<file path="src/rtl/cernbe_split_pkg.sv">
// cernbe_split_pkg: shared types and constants for the 32-to-16 bit cern-be-vme split bridge.
//   state_e      : bridge FSM states
//   HALF_HI/LO   : VMEAddr bit 0 selecting the high/low 16-bit half
//   TIMEOUT_DATA : read data returned on an aborted transaction
package cernbe_split_pkg;

  typedef enum logic [1:0] {
    IDLE = 2'd0,
    HI   = 2'd1,
    LO   = 2'd2,
    ACK  = 2'd3
  } state_e;

  localparam logic        HALF_HI      = 1'b0;
  localparam logic        HALF_LO      = 1'b1;
  localparam logic [31:0] TIMEOUT_DATA = 32'hDEADBEEF;

endpackage

</file>
<file path="src/rtl/cernbe_split_wdog.sv">
// cernbe_split_wdog: done watchdog for the split bridge.
//   clk, rst_n : clock, synchronous active-low reset
//   start      : (re)start counting; the first counted cycle reads 1
//   clear      : stop and zero the counter
//   expire_c   : high while the count equals TIMEOUT (combinational)
// TIMEOUT must be at least 1.
module cernbe_split_wdog #(
  parameter int unsigned TIMEOUT = 255
) (
  input  logic clk,
  input  logic rst_n,
  input  logic start,
  input  logic clear,
  output logic expire_c
);

  localparam int unsigned CNT_W = $clog2(TIMEOUT + 1);

  logic [CNT_W-1:0] cnt_q, cnt_d;

  // Zero means idle; counting saturates at TIMEOUT until cleared or restarted.
  always_comb begin
    cnt_d = cnt_q;
    if (start) begin
      cnt_d = CNT_W'(1);
    end else if (clear) begin
      cnt_d = '0;
    end else if ((cnt_q != '0) && (cnt_q != CNT_W'(TIMEOUT))) begin
      cnt_d = cnt_q + CNT_W'(1);
    end
  end

  always_ff @(posedge clk) begin
    if (!rst_n) begin
      cnt_q <= '0;
    end else begin
      cnt_q <= cnt_d;
    end
  end

  assign expire_c = (cnt_q == CNT_W'(TIMEOUT));

endmodule

</file>
<file path="src/rtl/cernbe_vme_split32.sv">
// cernbe_vme_split32: turns one 32-bit host read/write into two sequential 16-bit
// cern-be-vme bank accesses (high half first), reassembling read data.
//   clk, rst_n                    : clock, synchronous active-low reset
//   h_adr/h_we/h_req/h_wdat       : host request (single-cycle strobe)
//   h_rdat/h_ack/h_err/h_busy     : host response, all registered
//   VMEAddr/VMEWrData/VMERdMem/VMEWrMem : bank access, all registered
//   VMERdData/VMERdDone/VMEWrDone : bank response
// Optional macro CERNBE_SPLIT_TIMEOUT_EN adds a done watchdog (TIMEOUT cycles) that
// aborts with h_err and TIMEOUT_DATA; without it h_err is tied low.
module cernbe_vme_split32
  import cernbe_split_pkg::*;
#(
  parameter int unsigned ADDR_W  = 3,
  parameter int unsigned TIMEOUT = 255
) (
  input  logic              clk,
  input  logic              rst_n,
  input  logic [ADDR_W-3:0] h_adr,
  input  logic              h_we,
  input  logic              h_req,
  input  logic [31:0]       h_wdat,
  output logic [31:0]       h_rdat,
  output logic              h_ack,
  output logic              h_err,
  output logic              h_busy,
  output logic [ADDR_W-2:0] VMEAddr,
  output logic [15:0]       VMEWrData,
  output logic              VMERdMem,
  output logic              VMEWrMem,
  input  logic [15:0]       VMERdData,
  input  logic              VMERdDone,
  input  logic              VMEWrDone
);

  state_e            state_q, state_d;
  logic [ADDR_W-3:0] adr_q, adr_d;
  logic              we_q, we_d;
  logic [15:0]       wdat_lo_q, wdat_lo_d;
  logic [15:0]       hi_q, hi_d;
  logic [31:0]       h_rdat_q, h_rdat_d;
  logic              h_ack_q, h_ack_d;
  logic              h_busy_q, h_busy_d;
  logic [ADDR_W-2:0] vme_addr_q, vme_addr_d;
  logic [15:0]       vme_wr_data_q, vme_wr_data_d;
  logic              vme_rd_mem_q, vme_rd_mem_d;
  logic              vme_wr_mem_q, vme_wr_mem_d;
  logic              done_c;

  // Only the done matching the latched direction counts.
  assign done_c = we_q ? VMEWrDone : VMERdDone;

`ifdef CERNBE_SPLIT_TIMEOUT_EN
  logic expire_c, wd_start_c, wd_clear_c;
  logic h_err_q, h_err_d;

  // Restart on every strobe, stop whenever the host is acknowledged.
  assign wd_start_c = vme_rd_mem_d | vme_wr_mem_d;
  assign wd_clear_c = h_ack_d;

  cernbe_split_wdog #(
    .TIMEOUT (TIMEOUT)
  ) u_wdog (
    .clk      (clk),
    .rst_n    (rst_n),
    .start    (wd_start_c),
    .clear    (wd_clear_c),
    .expire_c (expire_c)
  );

  assign h_err = h_err_q;
`else
  logic unused_timeout;
  assign unused_timeout = ^TIMEOUT;
  assign h_err          = 1'b0;
`endif

  // Next-state and registered-output computation.
  always_comb begin
    state_d       = state_q;
    adr_d         = adr_q;
    we_d          = we_q;
    wdat_lo_d     = wdat_lo_q;
    hi_d          = hi_q;
    h_rdat_d      = h_rdat_q;
    h_ack_d       = 1'b0;
    h_busy_d      = h_busy_q;
    vme_addr_d    = vme_addr_q;
    vme_wr_data_d = vme_wr_data_q;
    vme_rd_mem_d  = 1'b0;
    vme_wr_mem_d  = 1'b0;
`ifdef CERNBE_SPLIT_TIMEOUT_EN
    h_err_d       = 1'b0;
`endif
    case (state_q)
      IDLE: begin
        if (h_req) begin
          adr_d         = h_adr;
          we_d          = h_we;
          wdat_lo_d     = h_wdat[15:0];
          vme_addr_d    = {h_adr, HALF_HI};
          vme_wr_data_d = h_wdat[31:16];
          vme_wr_mem_d  = h_we;
          vme_rd_mem_d  = ~h_we;
          h_busy_d      = 1'b1;
          state_d       = HI;
        end
      end
      HI: begin
        if (done_c) begin
          if (!we_q) hi_d = VMERdData;
          vme_addr_d    = {adr_q, HALF_LO};
          vme_wr_data_d = wdat_lo_q;
          vme_wr_mem_d  = we_q;
          vme_rd_mem_d  = ~we_q;
          state_d       = LO;
        end
`ifdef CERNBE_SPLIT_TIMEOUT_EN
        else if (expire_c) begin
          h_rdat_d = TIMEOUT_DATA;
          h_err_d  = 1'b1;
          h_ack_d  = 1'b1;
          state_d  = ACK;
        end
`endif
      end
      LO: begin
        if (done_c) begin
          h_rdat_d = we_q ? 32'h0 : {hi_q, VMERdData};
          h_ack_d  = 1'b1;
          state_d  = ACK;
        end
`ifdef CERNBE_SPLIT_TIMEOUT_EN
        else if (expire_c) begin
          h_rdat_d = TIMEOUT_DATA;
          h_err_d  = 1'b1;
          h_ack_d  = 1'b1;
          state_d  = ACK;
        end
`endif
      end
      ACK: begin
        // One-cycle gap after the ack; requests here are still dropped.
        h_busy_d = 1'b0;
        state_d  = IDLE;
      end
      default: state_d = IDLE;
    endcase
  end

  always_ff @(posedge clk) begin
    if (!rst_n) begin
      state_q       <= IDLE;
      adr_q         <= '0;
      we_q          <= 1'b0;
      wdat_lo_q     <= '0;
      hi_q          <= '0;
      h_rdat_q      <= '0;
      h_ack_q       <= 1'b0;
      h_busy_q      <= 1'b0;
      vme_addr_q    <= '0;
      vme_wr_data_q <= '0;
      vme_rd_mem_q  <= 1'b0;
      vme_wr_mem_q  <= 1'b0;
`ifdef CERNBE_SPLIT_TIMEOUT_EN
      h_err_q       <= 1'b0;
`endif
    end else begin
      state_q       <= state_d;
      adr_q         <= adr_d;
      we_q          <= we_d;
      wdat_lo_q     <= wdat_lo_d;
      hi_q          <= hi_d;
      h_rdat_q      <= h_rdat_d;
      h_ack_q       <= h_ack_d;
      h_busy_q      <= h_busy_d;
      vme_addr_q    <= vme_addr_d;
      vme_wr_data_q <= vme_wr_data_d;
      vme_rd_mem_q  <= vme_rd_mem_d;
      vme_wr_mem_q  <= vme_wr_mem_d;
`ifdef CERNBE_SPLIT_TIMEOUT_EN
      h_err_q       <= h_err_d;
`endif
    end
  end

  assign h_rdat    = h_rdat_q;
  assign h_ack     = h_ack_q;
  assign h_busy    = h_busy_q;
  assign VMEAddr   = vme_addr_q;
  assign VMEWrData = vme_wr_data_q;
  assign VMERdMem  = vme_rd_mem_q;
  assign VMEWrMem  = vme_wr_mem_q;

endmodule

</file>
<file path="config.mk">
export PLATFORM = ihp-sg13g2
export DESIGN_NAME = cernbe_vme_split32
export DESIGN_NICKNAME = d
export VERILOG_FILES = /design/src/rtl/cernbe_split_pkg.sv /design/src/rtl/cernbe_split_wdog.sv /design/src/rtl/cernbe_vme_split32.sv
export SDC_FILE = /design/constraint.sdc
export NUM_CORES = 1
export LEC_CHECK = 0
export BUFFER_PORTS_ARGS = -buffer_cell sg13g2_buf_2
export CAP_MARGIN = 0
export CORE_MARGIN = 25
export CORE_UTILIZATION = 27
export CTS_CLUSTER_DIAMETER = 60
export DETAILED_ROUTE_END_ITERATION = 7
export PLACE_DENSITY = 0.49
export SLEW_MARGIN = 20
export SYNTH_ARGS = -nofsm -noshare
export SYNTH_HDL_FRONTEND = slang
export SYNTH_HIERARCHICAL = 1
export SYNTH_SLANG_ARGS = --single-unit
</file>
<file path="constraint.sdc">
create_clock -name clk -period 2.9 [get_ports clk]
set_input_delay 0.58 -clock clk [delete_from_list [all_inputs] [get_ports clk]]
set_output_delay 0.58 -clock clk [all_outputs]
set_load 0.02 [all_outputs]
</file>
Yosys cells after proc, flatten, opt, wreduce, memory -nomap -nowiden
Index checks and enable logic that the tools add are counted.
{"block": "totals", "elab_cells": 51, "output_inout_bits": 55, "in_bits": 55, "reg_bits": 90}
{"block": "op_classes", "n_reduce_logical": 10, "eq_ne": 6, "n_bitwise": 2, "n_mux": 21}
{"op": "$mux 16", "n": 2}
{"op": "$mux 32", "n": 1}
{"op": "$pmux 16 s2", "n": 1}
{"op": "$mux 2", "n": 5}
{"op": "$reduce_and 3->1", "n": 3}
{"op": "$pmux 2 s4", "n": 1}
{"op": "$reduce_and 2->1", "n": 4}
{"op": "$mux 1", "n": 7}
{"op": "$ne 2x2->1 const B", "n": 3}
{"op": "$pmux 1 s2", "n": 3}
{"op": "$eq 2x2->1 const B", "n": 2}
{"op": "$pmux 2 s2", "n": 1}
{"op": "$reduce_bool 2->1", "n": 2}
{"op": "$eq 2x1->1 const B", "n": 1}
{"op": "$logic_not 2->1", "n": 1}
{"op": "$not 1->1", "n": 2}

Depth between registers and ports, before layout
Gate-level depths: netlist (run 1).
{"block": "depth", "word_depth": 3, "ltp_mapped": 7, "depth_no_buf": 3}

Least setup slack after synthesis (run 1)
Ideal clock, no wire load.
{"block": "synth_path", "path_kind": "in2reg", "start": "input port VMERdDone", "end": "register h_rdat_q[16], in the netlist h_rdat[16]", "n_path_buf": 3, "setup_time_ns": 0.117, "path_stages": 6, "setup_slack_ns": 1.628, "required_time_ns": 2.783, "arrival_time_ns": 1.155, "cell_sequence": "nor2b_1 buf_2 and3_1 buf_8 buf_8 a21o_1"}
{"block": "synth_between", "elab_chain_len": 2}
{"element": "from (decl)", "line_no": "cernbe_vme_split32.sv:31", "rtl": "input logic VMERdDone,"}
{"element": "$mux 1", "line_no": "cernbe_vme_split32.sv:50", "rtl": "assign done_c = we_q ? VMEWrDone : VMERdDone;"}
{"element": "$reduce_and 2->1 (no line)"}
{"element": "to (signal assigned)", "line_no": "cernbe_vme_split32.sv:173", "rtl": "h_rdat_q <= h_rdat_d;"}
{"element": "to (decl)", "line_no": "cernbe_vme_split32.sv:40", "rtl": "logic [31:0] h_rdat_q, h_rdat_d;"}
Every way passes these cells.
A chain may end at the register's enable or synchronous reset.

Final worst setup path (run 1)
{"block": "layout_path", "start": "input port h_req", "end": "register wdat_lo_q[14]"}
{"block": "layout_between", "elab_chain_len": 1}
{"element": "from (decl)", "line_no": "cernbe_vme_split32.sv:20", "rtl": "input logic h_req,"}
{"element": "$reduce_and 2->1 (no line)"}
{"element": "to (signal assigned)", "line_no": "cernbe_vme_split32.sv:171", "rtl": "wdat_lo_q <= wdat_lo_d;"}
{"element": "to (decl)", "line_no": "cernbe_vme_split32.sv:38", "rtl": "logic [15:0] wdat_lo_q, wdat_lo_d;"}
Every way passes these cells.

==> metrics, run 1 <==
R2R depth=6; GRT Util Overall=0.0511; CTS Buf Count=17; diode count=0; first-pass GRT wire length=27300 µm; Sequential Power Share=0.545; critical path endpoint=wdat_lo_q[14]$_SDFFE_PN0P_; Peak VDD IR=2600 µV; H-tree depth=4; share of cells above drive strength 1=0.188; Multi-input gate area=0.00272 mm²; Tmin final=1.42 ns; Post-Syn Instances=453; WL Metal2=9310 µm; max_slew headroom=0.870; crit path kind=input port to flip-flop; FF-to-FF End=wdat_lo_q[14]$_SDFFE_PN0P_; CTS resizes=0; synthesized cell area=0.00784 mm²; io pins=110; CP startpoint=h_req; share of the synthesized area in the top cell type=0.563; maximum buffer depth of the clock tree=2; Tcrit/Tclk final=0.488; Hold-fix buffers, CTS=0; die footprint=~0.049 mm²; total gr overflow=0; Metal4 routed WL=106 µm; Internal=approximately 2.7 mW; DRC Markers=0; Post-synth top flop=dfrbpq_1; CTS sink cnt=90; Synth area leader=dfrbpq_1; Power Dens Cells=325 mW/mm²; failing checks=max-fanout violations; Post-CTS Setup Bufs=0; vias in the first global route=around 4k; final slew viol count=0; CP startpoint kind=input port; register area=0.00441 mm²; setup violators final=0; die span in x=roughly 220 µm; Initial DRT Pass Iterations=4; endpoint class of the critical path=flip-flop; Data required, critical path=between 3 and 4 ns; Clock Latency Late Sink=0.30 ns; skew final=0.00579 ns; final hold vios=0; initial antenna violation count=0; DP Wirelength=14800 µm; Comb power frac=0.086; I/O Buffers=about 110; DIE HEIGHT=220 µm; run status=finished with violations; # rows=44; Worst EP arrival=~1.6 ns; root buf cell=buf_8; antenna viol nets, final=0; Synth Register Bits=90; Worst R2R Start=state_q[1]$_SDFFE_PN0P_; most common cell in the netlist=dfrbpq_1; max-cap violation count=0; max-fanout violation count=1; clock share of power=0.369; CTS tree=done; sequential-to-total area share from yosys stat=0.563; TAP cells=0; pin slew with the least headroom to its limit=~0.33 ns; min-delay worst type=flip-flop to flip-flop; Core Box Area=0.0283 mm²; synth warn=3; Lkg Pwr=about 1200 nW; initial core utilization=0.277; WL final=18100 µm; wire length per cell=26.6 µm; Post-synth top cells=90 x dfrbpq_1, 71 x a21oi_1, 53 x o21ai_1, 36 x inv_1, 36 x nand3_1; via count=3642; number of distinct library cells after synthesis=26; Area Growth Syn to Fin=29.4%; Final TNS setup=0 ns; P_sw=0.590 mW; Cells after DPL=around 660; final-layout fill cell count=1857; Synth Area per Inst=between 15 and 20 µm²; Metal3 wire length=8720 µm; DR iter-0 viols=176; Post-Layout Cell Count=682; GP Congestion=0.551; synth top area cells=dfrbpq_1 56%, a21oi_1 8.2%, o21ai_1 6.1%; nets@finish=around 730; switching share of power=0.179; Peak Freq=0.706 GHz; Reg clk slew, reported paths=0.03 ns; number of vias per cell=5.34; largest net degree at the start of global routing=17; r2r setup slk=about 1.5 ns; unrepaired setup endpoints after global routing=false; crit-path max FO=8
## metrics by stage
step | cell area (µm²) | hold slack, ns | total power [mW] | setup WS (ns) | util
floorplan | 8480 | 0.278 | 1.99 | 1.63 | -
global placement | 9360 | 0.288 | 2.09 | 1.15 | 0.331
detailed placement | 9360 | 0.291 | 2.09 | 1.16 | 0.331
CTS | 10100 | 0.300 | 3.32 | 1.47 | 0.359
global route | 10100 | 0.310 | 3.41 | 1.38 | 0.359
finish | 10100 | 0.296 | 3.29 | 1.48 | 0.359
## final cells by class
type / instances / area share
Sequential cell: 90 / 0.435
Multi-Input combinational cell: 279 / 0.268
Timing Repair Buffer: 163 / 0.136
Clock buffer: 17 / 0.0739
Tie cell: 91 / 0.0651
Inverter: 36 / 0.0193
Clock inverter: 6 / 0.00322
## registers in the layout, indices dropped and copies added, names as in the netlist
name / count
we_q: 1
h_rdat: 32
adr_q: 1
h_ack: 1
hi_q: 16
VMERdMem: 1
wdat_lo_q: 16
h_busy: 1
VMEWrMem: 1
state_q: 2
VMEAddr: 2
VMEWrData: 16
## metal layers
metal | global-route usage | share of wire | vias up
Metal1 | - | - | 1985
Metal3 | 0.0882 | 0.48 | 23
Metal4 | 0 | 0.0058 | 0
Metal2 | 0.119 | 0.51 | 1634
Metal5 | 0 | 0 | -
## kinds of logic after synthesis
group,synth area share
AOI/OAI and AO/OA,0.228
buffers and inverters,0.0891
DFF,0.563
muxes,0.00486
other,0.00185
and+or+nand+nor,0.113
## cell usage in the layout, fill, tap and decap left out, drive strengths merged, types with 4 or more instances in the layout
master and n:
a21o 32, a21oi 71, a221oi 17, buf 180, dfrbpq 90, inv 42, nand2 34, nand2b 5
nand3 36, nor2b 4, o21ai 53, or2 17, tiehi 90
## power groups by stage
| stage | logic, mW | registers, mW | clock network, mW |
|---|---|---|---|
| floorplan | 0.167 | 1.83 | 0 |
| global placement | 0.284 | 1.81 | 0 |
| detailed placement | 0.284 | 1.81 | 0 |
| CTS | 0.286 | 1.79 | 1.24 |
| global route | 0.318 | 1.80 | 1.29 |
| finish | 0.283 | 1.79 | 1.22 |
## critical path, cell delays in order
cell     delay [ns]
buf_2          0.07
nor2b_1        0.30
buf_1          0.24
buf_1          0.19
nand3_1        0.12
a21oi_1        0.08
## worst min-delay path by stage
stage | startpoint | end | slack (ns) | depth (start not counted)
2_1_floorplan | wdat_lo_q[10]$_SDFFE_PN0P_ | VMEWrData[10]$_SDFFE_PN0P_ | 0.28 | 2
3_3_place_gp | VMEWrData[5]$_SDFFE_PN0P_ | VMEWrData[5]$_SDFFE_PN0P_ | 0.29 | 2
3_5_place_dp | VMEWrData[10]$_SDFFE_PN0P_ | VMEWrData[10]$_SDFFE_PN0P_ | 0.29 | 2
4_1_cts | wdat_lo_q[14]$_SDFFE_PN0P_ | VMEWrData[14]$_SDFFE_PN0P_ | 0.30 | 2
5_1_grt | VMEWrData[10]$_SDFFE_PN0P_ | VMEWrData[10]$_SDFFE_PN0P_ | 0.31 | 2
6_report | VMEWrData[5]$_SDFFE_PN0P_ | VMEWrData[5]$_SDFFE_PN0P_ | 0.30 | 2
Note: power is estimated with default switching activity, not from simulation.
==> inputs of run 2 (changes only) <==
- ABC_AREA: default -> 1
- PLACE_DENSITY: 0.49 -> 0.51
- clock period: 2.9 -> 1.3 ns (I/O delays scaled with it)
==> metrics, run 2 <==
Peak VDD IR=12400 µV (+380%); crit-path max FO=8 (unchanged); synth warn=3 (unchanged); r2r setup slk=0.17 ns (-1.36 ns); Synth area leader=dfrbpq_1; die span in x=219 µm (-0.51%); Data required, critical path=1.48 ns (-1.59 ns); synthesized cell area=0.00773 mm² (-1.3%); failing checks=max-fanout violations; Post-synth top flop=dfrbpq_1; Area Growth Syn to Fin=32.1%; Tcrit/Tclk final=0.870; Peak Freq=~0.88 GHz; I/O Buffers=108 (unchanged); pin slew with the least headroom to its limit=0.277 ns (-0.0491 ns); pre-CTS WS=0.0956 ns (-1.07 ns); Synth Area per Inst=16.0 µm² (-7.4%); H-tree depth=4 (unchanged); vias in the first global route=3944 (-0.73%); share of cells above drive strength 1=0.196 (+0.00818); register area=0.00441 mm² (unchanged); Post-CTS Setup Bufs=0 (unchanged); via count=3672 (+0.82%); first-pass GRT wire length=27000 µm (-0.95%); antenna viol nets, final=0 (unchanged); Synth Register Bits=90 (unchanged); DR iter-0 viols=145 (-18%); CTS Buf Count=17 (unchanged); run status=finished with violations; Lkg Pwr=1150 nW (-2.1%); TAP cells=0 (unchanged); WL final=17900 µm (-1.4%); number of vias per cell=5.06 (-5.2%); die footprint=0.0481 mm² (-1.0%); PnR worst setup slack=0.169 ns (-1.31 ns); Multi-input gate area=0.00260 mm² (-4.3%); Hold WS=0.146 ns (-0.150 ns); most frequent cells in the layout=116 x buf_2, 90 x dfrbpq_1, 90 x tiehi; most common library cell in the layout ignoring fill and taps=buf_2; max-cap violation count=0 (unchanged); total gr overflow=0 (unchanged); final slew viol count=0 (unchanged); final hold vios=0 (unchanged); Clock Latency Late Sink=0.30 ns (about the same); GP Congestion=0.556 (+0.83%); number of distinct library cells after synthesis=22 (-15%); wire length per cell=24.7 µm (-7.2%); max_slew headroom=0.889 (+0.0196); crit path kind=flip-flop to flip-flop; initial core utilization=0.276 (-0.00132); synth top area cells=dfrbpq_1 57%, nand2_1 6.8%, a21oi_1 6.6%; diode count=0 (unchanged); Core Box Area=0.0280 mm² (-0.85%); GRT Util Overall=0.0511 (about the same); Post-Syn Instances=483 (+6.6%); skew final=0.00609 ns (+0.000303 ns); io pins=110 (unchanged); DRC Markers=0 (unchanged); CTS resizes=0 (unchanged); Power Dens Cells=742 mW/mm² (+130%); Worst EP arrival=1.31 ns (-0.28 ns); largest net degree at the start of global routing=17 (unchanged); unrepaired setup endpoints after global routing=false; # rows=44 (unchanged); Post-synth top cells=90 x dfrbpq_1, 72 x nand2_1, 56 x a21oi_1, 53 x inv_1, 49 x nand3_1; Reg clk slew, reported paths=0.03 ns (about the same); initial antenna violation count=0 (unchanged); Initial DRT Pass Iterations=4 (unchanged); endpoint class of the critical path=flip-flop; CTS sink cnt=90 (unchanged); max-fanout violation count=1 (unchanged); final-layout fill cell count=1862 (+0.27%); nets@finish=776 (+5.9%); root buf cell=buf_8; setup violators final=0 (unchanged); DP Wirelength=14500 µm (-2.6%); Final TNS setup=0 ns (unchanged); maximum buffer depth of the clock tree=2 (unchanged); CP startpoint kind=flip-flop; max FFs per register=32 (unchanged); most common cell in the netlist=dfrbpq_1; sequential-to-total area share from yosys stat=0.570 (+0.00752); share of the synthesized area in the top cell type=0.570 (+0.00752); CTS tree=done; DIE HEIGHT=219 µm (-0.51%); min-delay worst type=input port to flip-flop; Tmin final=around 1.1 ns; Hold-fix buffers, CTS=0 (unchanged)
-- run 2: cell count changes after synthesis, moves of 6 or more --
| cell | before | now |
|---|---|---|
| a221oi_1 | 17 | 0 |
| nand3_1 | 36 | 49 |
| nand2_1 | 34 | 72 |
| a21o_1 | 32 | 0 |
| buf_8 | 8 | 2 |
| o21ai_1 | 53 | 34 |
| or2_1 | 17 | 0 |
| nand4_1 | 0 | 32 |
| inv_1 | 36 | 53 |
| nor2b_1 | 2 | 34 |
| a21oi_1 | 71 | 56 |
-- run 2: logic make-up after synthesis --
group | synth area share
flip-flops | 0.570
buffers and inverters | 0.0922
AO/OA/AOI/OAI | 0.106
AND/OR/NAND/NOR | 0.230
other | 0.00188
-- run 2: layout make-up --
class | count | share of cell area
Sequential cell | 90 | 0.432
Multi-Input combinational cell | 294 | 0.254
Timing Repair Buffer | 171 | 0.142
Clock buffer | 17 | 0.0734
Tie cell | 91 | 0.0647
Inverter | 56 | 0.0307
Clock inverter | 6 | 0.00320
-- run 2: final timing paths --
check / cells after the start / startpoint / end
setup / recovery: 6 / we_q$_SDFFE_PN0P_ / h_rdat[2]$_SDFFE_PN0P_
hold / removal: 3 / h_we / VMEWrMem$_SDFF_PN0_
setup reg to reg: 6 / we_q$_SDFFE_PN0P_ / h_rdat[2]$_SDFFE_PN0P_
hold reg to reg: 2 / wdat_lo_q[12]$_SDFFE_PN0P_ / wdat_lo_q[12]$_SDFFE_PN0P_
-- run 2: critical path, cell delays in order (launching register included) --
cell      delay, ns
dfrbpq_1       0.21
inv_4          0.04
buf_1          0.15
buf_1          0.19
buf_1          0.20
nand4_1        0.16
nand2_1        0.06
-- run 2: report_power, final --
part / internal (mW) / total, mW / switching [mW]
clock: 1.86 / 2.74 / 0.888
combinational: 0.292 / 0.759 / 0.467
sequential: 4.01 / 4.08 / 0.0676
-- run 2: layer usage --
layer	routed length, µm	vias to the layer above	track usage
Metal4	114	0	0
Metal5	0	-	0
Metal1	-	2040	-
Metal3	8300	29	0.0870
Metal2	9470	1603	0.121
-- run 2: stage by stage --
stage | cells | instance area, µm² | power, mW | util
5_1_grt | 725 | 10200 | 7.88 | 0.365
3_3_place_gp | 702 | 9430 | 4.87 | 0.337
6_report | 725 | 10200 | 7.58 | 0.365
3_5_place_dp | 702 | 9430 | 4.88 | 0.337
4_1_cts | 725 | 10200 | 7.66 | 0.365
2_1_floorplan | 572 | 8380 | 4.60 | -
==> inputs of run 3 (changes only) <==
- GPL_ROUTABILITY_DRIVEN: default -> 0
- PLACE_DENSITY: 0.51 -> 0.49
- clock period: 1.3 -> 1.11 ns (I/O delays scaled with it)
==> metrics, run 3 (synthesis gave the netlist of run 2 again) <==
run status=finished with violations; failing checks=max-fanout violations; Peak VDD IR=6710 µV (-46%); final hold vios=0 (unchanged); antenna viol nets, final=0 (unchanged); crit-path max FO=8 (unchanged); Data required, critical path=1.29 ns (-0.19 ns); DRC Markers=0 (unchanged); endpoint class of the critical path=flip-flop; WL final=17800 µm (-0.39%); critical path's slowest cell=dfrbpq_1; die footprint=0.0481 mm² (unchanged); skew final=0.00875 ns (+0.00265 ns); Internal=7.26 mW (+18%); Reg clk slew, reported paths=0.03 ns (about the same); setup violators final=0 (unchanged); Lkg Pwr=1150 nW (-0.60%); Core Box Area=0.0280 mm² (unchanged); P_sw=1.66 mW (+17%); CTS tree=done; Tmin final=1.01 ns (-0.117 ns); post-route cell area=0.0105 mm² (+2.6%); Area Growth Syn to Fin=35.6%; CP Cell Sequence=nand2_1 > nand2_2 > buf_2 > buf_2 > nand4_1 > nand2_1; total gr overflow=0 (unchanged); DP Wirelength=14500 µm (+0.32%); Post-Layout Cell Count=732 (+0.97%); I/O Buffers=108 (unchanged); slowest stage delay, CP=0.23 ns (+0.02 ns); Cells after DPL=708 (+0.85%); pin slew with the least headroom to its limit=0.175 ns (-0.102 ns); diode count=0 (unchanged); most frequent cells in the layout=122 x buf_2, 90 x dfrbpq_1, 90 x tiehi; CP startpoint kind=flip-flop; max-fanout violation count=1 (unchanged); unrepaired setup endpoints after global routing=true; Initial DRT Pass Iterations=4 (unchanged); # rows=44 (unchanged); GRT Util Overall=0.0511 (about the same); first-pass GRT wire length=27300 µm (+1.3%); max-cap violation count=0 (unchanged); clock share of power=0.359 (-0.003); maximum buffer depth of the clock tree=2 (unchanged); Worst EP arrival=1.19 ns (-0.12 ns); initial antenna violation count=0 (unchanged); TAP cells=0 (unchanged); vias in the first global route=4015 (+1.8%); Tcrit/Tclk final=0.913 (+0.0437); final slew viol count=0 (unchanged); Power Dens Cells=851 mW/mm² (+15%); nets@finish=783 (+0.90%); max_slew headroom=0.930 (+0.0407); switching share of power=0.186 (-0.00179); CTS sink cnt=90 (unchanged); max FFs per register=32 (unchanged); CTS Buf Count=17 (unchanged); min-delay worst type=input port to flip-flop; io pins=110 (unchanged); Clock Latency Late Sink=0.30 ns (about the same); initial core utilization=0.276 (unchanged); DIE HEIGHT=219 µm (unchanged); crit path kind=flip-flop to flip-flop; number of vias per cell=5.07 (about the same); Crit path max-delay family=simple AND/OR/NAND/NOR gates; wire length per cell=24.3 µm (-1.3%); Comb power frac=0.106 (+0.006); Final TNS setup=0 ns (unchanged); root buf cell=buf_8; share of cells above drive strength 1=0.227 (+0.0309); most common library cell in the layout ignoring fill and taps=buf_2; via count=3709 (+1.0%); largest net degree at the start of global routing=17 (unchanged); placed inst area=0.00968 mm² (+2.6%); die span in x=219 µm (unchanged); Final Util=0.374 (+0.00965); DR iter-0 viols=129 (-11%); Hold WS=0.110 ns (-0.0358 ns); H-tree depth=4 (unchanged); Sequential Power Share=0.536 (-0.002); Buf+Inv Stages, Crit Path=2 (-2); Peak Freq=0.986 GHz (+12%)
## run 3: cell types whose count changed in the layout (fill, tap and decap cells not counted)
cell and delta:
nand2_1 -1, nand2_2 +1, buf_4 +8, buf_8 +9
buf_1 -16, buf_2 +6
## run 3: final timing paths
kind / from / end / slack, ns / cells past startpoint
worst max-delay path: we_q$_SDFFE_PN0P_ / h_rdat[9]$_SDFFE_PN0P_ / 0.1 / 6
worst max register to register: we_q$_SDFFE_PN0P_ / h_rdat[9]$_SDFFE_PN0P_ / 0.1 / 6
worst min register to register: hi_q[6]$_SDFFE_PN0P_ / hi_q[6]$_SDFFE_PN0P_ / 0.29 / 2
worst min-delay path: VMERdData[1] / h_rdat[1]$_SDFFE_PN0P_ / 0.11 / 3
## run 3: area by class of cell
cell class / count / area (µm²)
clock buffers: 17 / 749
clock inverters: 6 / 32.7
fillers: 1845 / 17500
inverters: 56 / 314
multi-input cells: 294 / 2600
flip-flops and latches: 90 / 4410
tie cells: 91 / 660
repair buffers: 178 / 1720
## run 3: worst reg2reg max path, stage by stage (launching register included)
cell and delay [ns]:
dfrbpq_1 0.23, nand2_1 0.10, nand2_2 0.07, buf_2 0.15, buf_2 0.15, nand4_1 0.13
nand2_1 0.06
## run 3: metal layers
| metal | track usage | vias up | routed length, µm |
|---|---|---|---|
| Metal4 | 0 | 0 | 275 |
| Metal5 | 0 | - | 0 |
| Metal2 | 0.124 | 1600 | 9490 |
| Metal1 | - | 2071 | - |
| Metal3 | 0.0843 | 38 | 8050 |
## run 3: power by group through the flow
stage                     Combinational [mW]  Clock (mW)  Sequential [mW]
after floorplan                        0.530           0             4.86
after global placement                 0.934           0             4.82
after detailed placement               0.943           0             4.82
after CTS                              0.946        3.28             4.78
after global routing                    1.06        3.41             4.80
final                                  0.943        3.20             4.78
## run 3: stage by stage
stage	setup slack (ns)	total power, mW
6_report	0.0963	8.92
3_5_place_dp	-0.0552	5.77
4_1_cts	0.0423	9.01
5_1_grt	-0.00369	9.27
2_1_floorplan	0.244	5.39
3_3_place_gp	0.0435	5.75
## run 3: repair_timing
item / 4_1_cts / 5_1_grt
gates cloned: 0 / 0
hold buffers: 0 / 0
resized for setup: 1 / 7
pin swaps: 1 / 0
setup endpoints to repair: 8 / 21
setup buffers: 1 / 0
endpoints found under the hold margin: 0 / 0
